## config.mk

```make
export PLATFORM = ihp-sg13g2
export DESIGN_NAME = pipe_cla_adder
export DESIGN_NICKNAME = d
export VERILOG_FILES = /design/src/rtl/cla_pkg.sv /design/src/rtl/cla_slice.sv /design/src/rtl/pipe_cla_adder.sv
export SDC_FILE = /design/constraint.sdc
export NUM_CORES = 1
export LEC_CHECK = 0
export BUFFER_PORTS_ARGS = -buffer_cell sg13g2_buf_1
export CAP_MARGIN = 25
export CORE_MARGIN = 22
export CORE_UTILIZATION = 55
export DETAILED_ROUTE_END_ITERATION = 12
export GPL_TIMING_DRIVEN = 0
export PLACE_DENSITY_LB_ADDON = 0.2
export SETUP_SLACK_MARGIN = 0.1
export SLEW_MARGIN = 15
export SYNTH_ARGS = -nofsm -noshare
export SYNTH_HDL_FRONTEND = slang
export SYNTH_SLANG_ARGS = --single-unit
```

## constraint.sdc

```tcl
create_clock -name clk -period 6 [get_ports clk]
set_input_delay 1.2 -clock clk [delete_from_list [all_inputs] [get_ports clk]]
set_output_delay 1.2 -clock clk [all_outputs]
set_load 0.005 [all_outputs]
```

## src/rtl/cla_pkg.sv

```systemverilog
// Shared constants and helpers for the pipelined carry-lookahead adder.
package cla_pkg;

  localparam int MAX_STAGES = 8;

  function automatic int slice_width(input int width, input int stages);
    return width / stages;
  endfunction

  function automatic bit cfg_ok(input int width, input int stages);
    return (stages >= 1) && (stages <= MAX_STAGES) && ((width % stages) == 0);
  endfunction

endpackage

```

## src/rtl/cla_slice.sv

```systemverilog
// Combinational N-bit carry-lookahead adder slice built on a parallel-prefix
// generate/propagate tree; also exposes the carry into its top bit.
module cla_slice #(
  parameter int N = 16
) (
  input  logic [N-1:0] a,
  input  logic [N-1:0] b,
  input  logic         ci,
  output logic [N-1:0] s,
  output logic         co,
  output logic         c_msb
);

  logic [N-1:0] g;
  logic [N-1:0] p;
  logic [N-1:0] gg;
  logic [N-1:0] pp;
  logic [N:0]   c;

  assign g = a & b;
  assign p = a ^ b;

  // After the prefix tree, gg[i]/pp[i] are group generate/propagate over bits i..0.
  always_comb begin
    gg = g;
    pp = p;
    for (int d = 1; d < N; d = d * 2) begin
      for (int i = N - 1; i >= d; i--) begin
        gg[i] = gg[i] | (pp[i] & gg[i - d]);
        pp[i] = pp[i] & pp[i - d];
      end
    end
  end

  assign c[0] = ci;

  genvar gi;
  for (gi = 0; gi < N; gi++) begin : g_carry
    assign c[gi + 1] = gg[gi] | (pp[gi] & ci);
  end

  assign s     = p ^ c[N-1:0];
  assign co    = c[N];
  assign c_msb = c[N-1];

endmodule

```

## src/rtl/pipe_cla_adder.sv

```systemverilog
// Pipelined adder: one CLA slice per stage, operand skew and result deskew
// registers, valid/ready handshake. Define CLA_OVF_EN to add the ovf output.
module pipe_cla_adder
  import cla_pkg::*;
#(
  parameter int WIDTH  = 64,
  parameter int STAGES = 4
) (
  input  logic             clk,
  input  logic             rst,
  input  logic             in_valid,
  output logic             in_ready,
  input  logic [WIDTH-1:0] in_a,
  input  logic [WIDTH-1:0] in_b,
  input  logic             cin,
  output logic             out_valid,
  input  logic             out_ready,
  output logic [WIDTH-1:0] sum,
  output logic             cout
`ifdef CLA_OVF_EN
  ,
  output logic             ovf
`endif
);

  localparam int SW = slice_width(WIDTH, STAGES);

  if (!cfg_ok(WIDTH, STAGES)) begin : g_cfg_check
    $error("pipe_cla_adder: WIDTH must be a multiple of STAGES, STAGES in 1..MAX_STAGES");
  end

  // Reset forces advance so the input side reports ready while clearing.
  logic advance;
  assign advance  = rst || !out_valid || out_ready;
  assign in_ready = advance;

  genvar gi;
  for (gi = 0; gi < STAGES; gi++) begin : g_stage
    logic [WIDTH-gi*SW-1:0]   a_src;
    logic [WIDTH-gi*SW-1:0]   b_src;
    logic                     c_src;
    logic                     v_src;
    logic [SW-1:0]            s;
    logic                     co;
    logic                     c_msb;
    logic                     valid_reg;
    logic                     carry_reg;
    logic [(gi+1)*SW-1:0]     sum_reg;
    logic [(gi+1)*SW-1:0]     sum_next;

    if (gi == 0) begin : g_head
      assign a_src    = in_a;
      assign b_src    = in_b;
      assign c_src    = cin;
      assign v_src    = in_valid;
      assign sum_next = s;
    end else begin : g_tail
      assign a_src    = g_stage[gi-1].g_mid.a_reg;
      assign b_src    = g_stage[gi-1].g_mid.b_reg;
      assign c_src    = g_stage[gi-1].carry_reg;
      assign v_src    = g_stage[gi-1].valid_reg;
      assign sum_next = {s, g_stage[gi-1].sum_reg};
    end

    cla_slice #(.N(SW)) u_slice (
      .a     (a_src[SW-1:0]),
      .b     (b_src[SW-1:0]),
      .ci    (c_src),
      .s     (s),
      .co    (co),
      .c_msb (c_msb)
    );

    always_ff @(posedge clk) begin
      if (rst) begin
        valid_reg <= 1'b0;
        carry_reg <= 1'b0;
        sum_reg   <= '0;
      end else if (advance) begin
        valid_reg <= v_src;
        carry_reg <= co;
        sum_reg   <= sum_next;
      end
    end

    if (gi < STAGES - 1) begin : g_mid
      // Operand slices not yet consumed ride along to later stages.
      logic [WIDTH-(gi+1)*SW-1:0] a_reg;
      logic [WIDTH-(gi+1)*SW-1:0] b_reg;
      logic                       unused_c_msb;

      assign unused_c_msb = c_msb;

      always_ff @(posedge clk) begin
        if (rst) begin
          a_reg <= '0;
          b_reg <= '0;
        end else if (advance) begin
          a_reg <= a_src[WIDTH-gi*SW-1:SW];
          b_reg <= b_src[WIDTH-gi*SW-1:SW];
        end
      end
    end else begin : g_last
`ifdef CLA_OVF_EN
      logic ovf_reg;

      always_ff @(posedge clk) begin
        if (rst) begin
          ovf_reg <= 1'b0;
        end else if (advance) begin
          ovf_reg <= c_msb ^ co;
        end
      end
`else
      logic unused_c_msb;
      assign unused_c_msb = c_msb;
`endif
    end
  end

  assign out_valid = g_stage[STAGES-1].valid_reg;
  assign sum       = g_stage[STAGES-1].sum_reg;
  assign cout      = g_stage[STAGES-1].carry_reg;
`ifdef CLA_OVF_EN
  assign ovf       = g_stage[STAGES-1].g_last.ovf_reg;
`endif

endmodule

```

Word level (Yosys, flattened, before mapping). Index checks and enable logic that the tools add are counted. W data, S select, Z words.

Bitwise gates (word level): 728. Reduce and logical (&&, ||, !) cells: 3.

Operators by type and width (number): $and A1 B1 Y1 (456); $or A1 B1 Y1 (260); $xor A16 B16 Y16 (8); $and A16 B16 Y16 (4); $logic_or A1 B1 Y1 (2); $logic_not A1 Y1 (1).

Flip-flop bits (word level): 360. Bits of input ports: 133. Logic and storage cells: 749.

Logic depth before layout (Yosys ltp). Gate-level depths: netlist of run 1.

Depth in word-level cells: 10. Depth in mapped cells: 16. Mapped depth without buffers: 12.

Cells and area by module. Synthesis of run 1 repeated with hierarchy kept, for this count alone.

Cell total of the unflattened synthesis: 1881. Area, all modules: 36169.9 um2.

Modules (own cells, without submodules): pipe_cla_adder (times used 1, cells each 1349, area each 30726.9 um2, sequential area each 17636.0 um2); cla_slice (times used 4, cells each 133, area each 1360.8 um2, sequential area each 0.0 um2).

Worst setup path before layout of run 1. Ideal clock, no wire load.

Path kind: input port to flip-flop. Start point: input port in_b[0]. End point: register g_stage[0].carry_reg. Arrival time: 2.801 ns. Path slack: 3.061 ns. Stages: 16. Buffers on the path: 4. Cell sequence: buf_8 -> a21oi_1 -> nor3_1 -> o21ai_1 -> buf_2 -> a21oi_1 -> o21ai_1 -> a221oi_1 -> buf_2 -> o21ai_1 -> and2_1 -> a221oi_1 -> or2_1 -> buf_8 -> o21ai_1 -> a221oi_1.

Word-level cells in the longest chain between the ends: 10. Elaborated cells on any way between the ends: 16. Those cells by class: bitwise: 16.

Ends and longest elaborated chain: start, declared (line pipe_cla_adder.sv:14) `input logic [WIDTH-1:0] in_b,`; $and A16 B16 Y16 (line cla_slice.sv:20) `assign g = a & b;`; $and A1 B1 Y1 (line cla_slice.sv:29) `gg[i] = gg[i] | (pp[i] & gg[i - d]);`; $or A1 B1 Y1 (line cla_slice.sv:29); $and A1 B1 Y1 (line cla_slice.sv:29); $or A1 B1 Y1 (line cla_slice.sv:29); $and A1 B1 Y1 (line cla_slice.sv:29); $or A1 B1 Y1 (line cla_slice.sv:29); $and A1 B1 Y1 (line cla_slice.sv:29); $or A1 B1 Y1 (line cla_slice.sv:29); $or A1 B1 Y1 * (line cla_slice.sv:39) `assign c[gi + 1] = gg[gi] | (pp[gi] & ci);`; end signal, assigned (line pipe_cla_adder.sv:81) `carry_reg <= co;`; end, declared (line pipe_cla_adder.sv:47) `logic carry_reg;`.

Every way passes the cells marked *; elsewhere a longest branch is shown, timed or not. A chain may end at the register's enable or synchronous reset.

Worst setup path after layout of run 1.
Start point: input port cin. End point: register g_stage[0].carry_reg.

Word-level cells in the longest chain between the ends: 2.

Ends and longest elaborated chain: start, declared (line pipe_cla_adder.sv:15) `input logic cin,`; $and A1 B1 Y1 (line cla_slice.sv:39); $or A1 B1 Y1 (line cla_slice.sv:39).

No other way between the ends.

==> reports/results.ini, run 1 <==
[floorplan]
taps=0
die_w_um=291
core_area_um2=60500
ioPinCount=200
dieArea_um2=84400
fp.dieH_um=291
rows=65
initial_core_util=0.552

[critical_path]
start_kind=input pin
slowest_delay_ns=0.31
cp-end-kind=register
reg2reg_from=g_stage[0].g_mid.b_reg[0]
r2r_end=g_stage[1].carry_reg
crit_path_top_delay_cell=a221oi_1
crit_family=compound AO/OA/AOI/OAI gates
cpMostUsedCell=o21ai_1
critical_path_buf_inv_count=4
crit_fanout=5
crit_required_ns=6.18
cp_cell_sequence=buf_1 > a21oi_1 > nor3_1 > o21ai_1 > buf_2 > a21oi_1 > o21ai_1 > a221oi_1 > buf_2 > o21ai_1 > and2_1 > a221oi_1 > or2_1 > buf_8 > o21ai_1 > a221oi_1
critPathArrivalTime_ns=3.39
reg2reg_slack_ns=3.69
worstSetupPathType=in2reg
r2r_cells=13

[global_routing]
grt_pass1_vias=16000
grt_max_degree=11
antenna_found_initial=0
grt_pass1_wl_um=112000
grt_overflow=0
track_usage=0.114

[pwr]
finalPower_w=0.00575
peakVddDrop_mv=4.07
powerDensity_nw_per_um2=142
leakagePower_nw=1460

[detailed_routing]
drtPass1Iterations=5
via_count=15900
wl_per_cell_um=25.7
routed_via_density=5.51
first_iter_violations=1006
drc=0
antenna_left=0
drt_wl_total_um=74100

[timing]
hold_violations=0
worst_pin_slew_ns=0.352
max-slew-margin-rel=0.860
setup-violations-final=0
fin_skew_ns=0.0111
final.setup.tns_ns=0
rsz0062_at_grt=no
finalCritPeriodShare=0.535
finalCriticalPeriod_ns=3.21
drv_fanout=0
fmax_ghz=0.312
drv_slew=0

[clock_network]
clk_pin_slew_worst_paths_ns=0.03
cts_root_buf=buf_8
cts_buffers=54
cts.path.max_buffers=3
cts_tree=built
holdBufCountCts=0
cts.sinks=360
cts_resized=0
clock_latency_ns=0.33
cts_htree_levels=3
cts_setup_buffers=0

[layout]
syn_to_final_growth_pct=21.5
drive_gt1_frac=0.0364
fin_nets=3013
diodes=0

[job]
maxCapViolCount=0

[min_path]
worstHoldPathCells=2
hold_path.class=reg2reg
hold_start=g_stage[2].sum_reg[47]
hold_end=g_stage[2].sum_reg[47]

[synth]
synth.most_common_cell=nand2_1
ys_warn_count=1
yosysSeqAreaShare=0.528
synthTopCellsByCount=nand2_1, dfrbpq_1, a21oi_1
yosysTopAreaCellShare=0.528
synthDistinctLibCells=35
netlist.top_cell.by_area=dfrbpq_1
synthTopCellsByArea=dfrbpq_1, nand2_1, a21oi_1
synth_ff_type=dfrbpq_1
synth.cell_area_um2=33400
ys_seq_elements=360
synth_area_per_cell_um2=15.4
netlist_instances=2165

[placement]
io_buffer_count=181
place_congestion=0.540
place_hpwl_um=60300

[status]
status=finished, final reports clean

layer usage:
layer   vias up  track usage  wire length, µm
Metal5        -            0              140
Metal4       10      0.00740             3310
Metal3      419        0.170            30700
Metal2     7071        0.294            39900
Metal1     8383            -                -
cell type report:
cell class | count | area, µm²
Fill cell | 2979 | 19900
Sequential cell | 360 | 17600
Multi-Input combinational cell | 1541 | 13500
Tie cell | 360 | 2610
Clock buffer | 57 | 2390
Timing Repair Buffer | 300 | 2180
Buffer | 234 | 2110
Inverter | 29 | 158
cell families after synthesis:
group,Yosys count,share of synthesized area
compound gates,465,0.131
xor+xnor,120,0.0521
buf+inv,263,0.0678
flops,360,0.528
mux,1,0.000543
other cells,1,0.000217
simple gates,955,0.221
how the worst max path moves through the flow:
stage | from | end | slack (ns) | cells past startpoint
2_1_floorplan | in_b[0] | g_stage[0].carry_reg | 3.06 | 16
3_3_place_gp | cin | g_stage[0].carry_reg | 2.66 | 16
3_5_place_dp | cin | g_stage[0].carry_reg | 2.58 | 16
4_1_cts | out_ready | in_ready | 2.86 | 8
5_1_grt | cin | g_stage[0].carry_reg | 2.71 | 16
6_report | cin | g_stage[0].carry_reg | 2.79 | 16
power by group:
part	total [W]	internal, W	switching [W]
registers	0.00344	0.00340	0.0000412
logic	0.000359	0.000139	0.000219
clock network	0.00196	0.00127	0.000689
total	0.00575	0.00480	0.000949
worst reg2reg max path, stage delays in order, from the launching register on:
cell,delay (ns)
dfrbpq_1,0.20
buf_16,0.09
o21ai_1,0.12
a22oi_1,0.14
nor4_2,0.23
nor3_1,0.11
nor4_1,0.34
nor4_1,0.15
nor4_2,0.21
or3_2,0.16
a221oi_1,0.07
nor2_1,0.18
or4_1,0.13
nand3_1,0.07
cell usage in the layout, fill, tap and decap left out, types with 8 or more instances in the layout:
cell type	n
a21oi_1	352
xor2_1	29
nor3_1	49
buf_2	8
nand2b_1	9
o21ai_1	75
nand4_1	8
buf_1	499
buf_8	24
nand3_1	36
buf_4	10
a21o_1	14
and2_1	21
buf_16	50
nand2_1	666
dfrbpq_1	360
xnor2_1	91
tiehi	360
inv_1	29
a221oi_1	16
nor2_1	116
or2_1	18
stage by stage:
step           cells   util  setup slack [ns]  hold WS [ns]  cell area (µm²)
6_report        2881  0.671              2.79         0.286            40600
5_1_grt         2881  0.671              2.71         0.296            40600
4_1_cts         2879  0.671              2.86         0.285            40600
3_5_place_dp    2822  0.631              2.58         0.279            38200
3_3_place_gp    2705  0.617              2.66         0.273            37300
2_1_floorplan   2524      -              3.06         0.262            36000
Note: power is estimated with default switching activity, not from simulation.
==> run 2: changes to the inputs <==
CORE_UTILIZATION = 53   (was 55)
clock period = 2.83 ns   (was 6 ns; I/O delays follow)
==> reports/results.ini, run 2 (synthesized netlist as in run 1, its figures left out) <==
[detailed_routing]
drt_wl_total_um=73400  ; was 74100 µm
drtPass1Iterations=5  ; unchanged
via_count=15800  ; was 15900
first_iter_violations=918  ; was 1006
wl_per_cell_um=25.5  ; was 25.7 µm
routed_via_density=5.49  ; was 5.51
antenna_left=0  ; unchanged
drc=0  ; unchanged

[pwr]
powerDensity_nw_per_um2=300  ; was 142 nW/µm²
p_sw_w=0.00201  ; was 0.000949 W
comb_power_share=0.062  ; about the same
finalPower_w=0.0122  ; was 0.00575 W
peakVddDrop_mv=13.7  ; was 4.07 mV
clkPwrFrac=0.340  ; about the same
internal-power_w=0.0102  ; was 0.00480 W
p_seq_frac=0.598  ; about the same
leakagePower_nw=1570  ; was 1460 nW
swShare=0.165  ; about the same

[clock_network]
cts_setup_buffers=0  ; unchanged
holdBufCountCts=0  ; unchanged
cts_resized=0  ; unchanged
cts.path.max_buffers=3  ; unchanged
cts_tree=built  ; unchanged
cts.sinks=360  ; unchanged
cts_buffers=54  ; unchanged
cts_root_buf=buf_8  ; unchanged
cts_htree_levels=3  ; unchanged
clock_latency_ns=0.32  ; was 0.33 ns
clk_pin_slew_worst_paths_ns=0.03  ; about the same

[layout]
final_common_cell=nand2_1  ; unchanged
syn_to_final_growth_pct=21.5  ; unchanged
drive_gt1_frac=0.0364  ; unchanged
diodes=0  ; unchanged
fin_nets=3013  ; unchanged
postLayoutCellArea_um2=40600  ; unchanged
layout_common_cells=nand2_1, buf_1, dfrbpq_1, tiehi, a21oi_1  ; unchanged

[timing]
drv_slew=0  ; unchanged
fin_skew_ns=0.00865  ; was 0.0111 ns
fmax_ghz=0.407
rsz0062_at_grt=no  ; unchanged
max-slew-margin-rel=0.847  ; was 0.860
drv_fanout=0  ; unchanged
worst_slack_ns=0.374  ; was 2.79 ns
final.setup.tns_ns=0  ; unchanged
hold_violations=0  ; unchanged
finalCriticalPeriod_ns=2.46
finalCritPeriodShare=0.868
setup-violations-final=0  ; unchanged
worst_pin_slew_ns=0.383  ; was 0.352 ns

[floorplan]
initial_core_util=0.535  ; was 0.552
fp.dieH_um=295  ; was 291 µm
die_w_um=295  ; was 291 µm
core_area_um2=62500  ; was 60500 µm²
dieArea_um2=87100  ; was 84400 µm²
taps=0  ; unchanged
ioPinCount=200  ; unchanged
rows=66  ; was 65

[global_routing]
grt_util_metal4=0.00330  ; was 0.00740
grt_pass1_wl_um=111000  ; was 112000 µm
top_usage_layer=Metal2  ; unchanged
grt_max_degree=11  ; unchanged
grt_pass1_vias=15900  ; was 16000
track_usage=0.110  ; was 0.114
grtUsagemetal3=0.167  ; was 0.170
antenna_found_initial=0  ; unchanged
grt_overflow=0  ; unchanged
use_metal2=0.282  ; was 0.294

[job]
maxCapViolCount=0  ; unchanged

[critical_path]
cp_cell_sequence=buf_1 > a21oi_1 > nor3_1 > o21ai_1 > buf_2 > a21oi_1 > o21ai_1 > a221oi_1 > buf_2 > o21ai_1 > and2_1 > a221oi_1 > or2_1 > buf_8 > o21ai_1 > a221oi_1  ; unchanged
cp-end-kind=register  ; unchanged
start_kind=input pin  ; unchanged
r2r_cells=13  ; unchanged
crit_fanout=5  ; unchanged
reg2reg_from=g_stage[0].g_mid.b_reg[0]  ; unchanged
slowest_delay_ns=0.30  ; was 0.31 ns
crit_required_ns=3.01  ; was 6.18 ns
r2r_end=g_stage[1].sum_reg[31]  ; was g_stage[1].carry_reg
crit_path_top_delay_cell=a221oi_1  ; unchanged
reg2reg_slack_ns=0.50  ; was 3.69 ns
worstSetupPathType=in2reg  ; unchanged
cpMostUsedCell=o21ai_1  ; unchanged
critPathArrivalTime_ns=2.64  ; was 3.39 ns

[min_path]
hold_end=g_stage[1].sum_reg[31]  ; was g_stage[2].sum_reg[47]
hold_path.class=reg2reg  ; unchanged
hold_start=g_stage[1].sum_reg[31]  ; was g_stage[2].sum_reg[47]
worstHoldPathCells=2  ; unchanged

[placement]
place_ws_ns=0.106  ; was 2.58 ns
place_congestion=0.510  ; was 0.540
place_hpwl_um=60300  ; about the same
io_buffer_count=181  ; unchanged
postPlaceCellArea_um2=38200  ; about the same

[status]
status=finished, final reports clean  ; unchanged

==> run 2: cell counts in the layout (fill, tap and decap cells not counted) <==
Identical to the previous run, type by type.
==> run 2: per-layer routing <==
metal	wire, µm	up-vias
Metal4	3060	4
Metal1	-	8377
Metal3	30500	385
Metal2	39800	7043
Metal5	39	-
==> run 2: worst max path at each step <==
stage	slack, ns	startpoint	depth (start not counted)	end
after floorplan	0.53	in_b[0]	16	g_stage[0].carry_reg
after global placement	0.13	cin	16	g_stage[0].carry_reg
after detailed placement	0.11	cin	16	g_stage[0].carry_reg
after CTS	0.45	cin	16	g_stage[0].carry_reg
after global routing	0.21	cin	16	g_stage[0].carry_reg
final	0.37	cin	16	g_stage[0].carry_reg
==> run 2: power groups by stage <==
stage / sequential (W) / combinational [W] / clock (W)
after global routing: 0.00730 / 0.000848 / 0.00434
after global placement: 0.00734 / 0.000687 / 0
after CTS: 0.00729 / 0.000744 / 0.00417
after detailed placement: 0.00734 / 0.000737 / 0
final: 0.00729 / 0.000755 / 0.00414
after floorplan: 0.00732 / 0.000508 / 0
==> run 2: stage by stage <==
step,hold slack (ns),util,std cells
2_1_floorplan,0.262,-,2524
3_3_place_gp,0.272,0.597,2705
3_5_place_dp,0.277,0.611,2823
4_1_cts,0.284,0.649,2880
5_1_grt,0.301,0.649,2881
6_report,0.283,0.649,2881
==> run 2: worst max-delay path, delay by kind of cell <==
kind / cells / cell delay, ns
AO/OA/AOI/OAI: 9 / 1.17
buffers and inverters: 4 / 0.45
AND/OR/NAND/NOR: 3 / 0.45
==> run 2: layout make-up <==
type,instances,area [µm²]
Buffer,234,2110
Inverter,29,158
Fill cell,3231,21900
Tie cell,360,2610
Timing Repair Buffer,300,2180
Sequential cell,360,17600
Multi-Input combinational cell,1541,13500
Clock buffer,57,2390
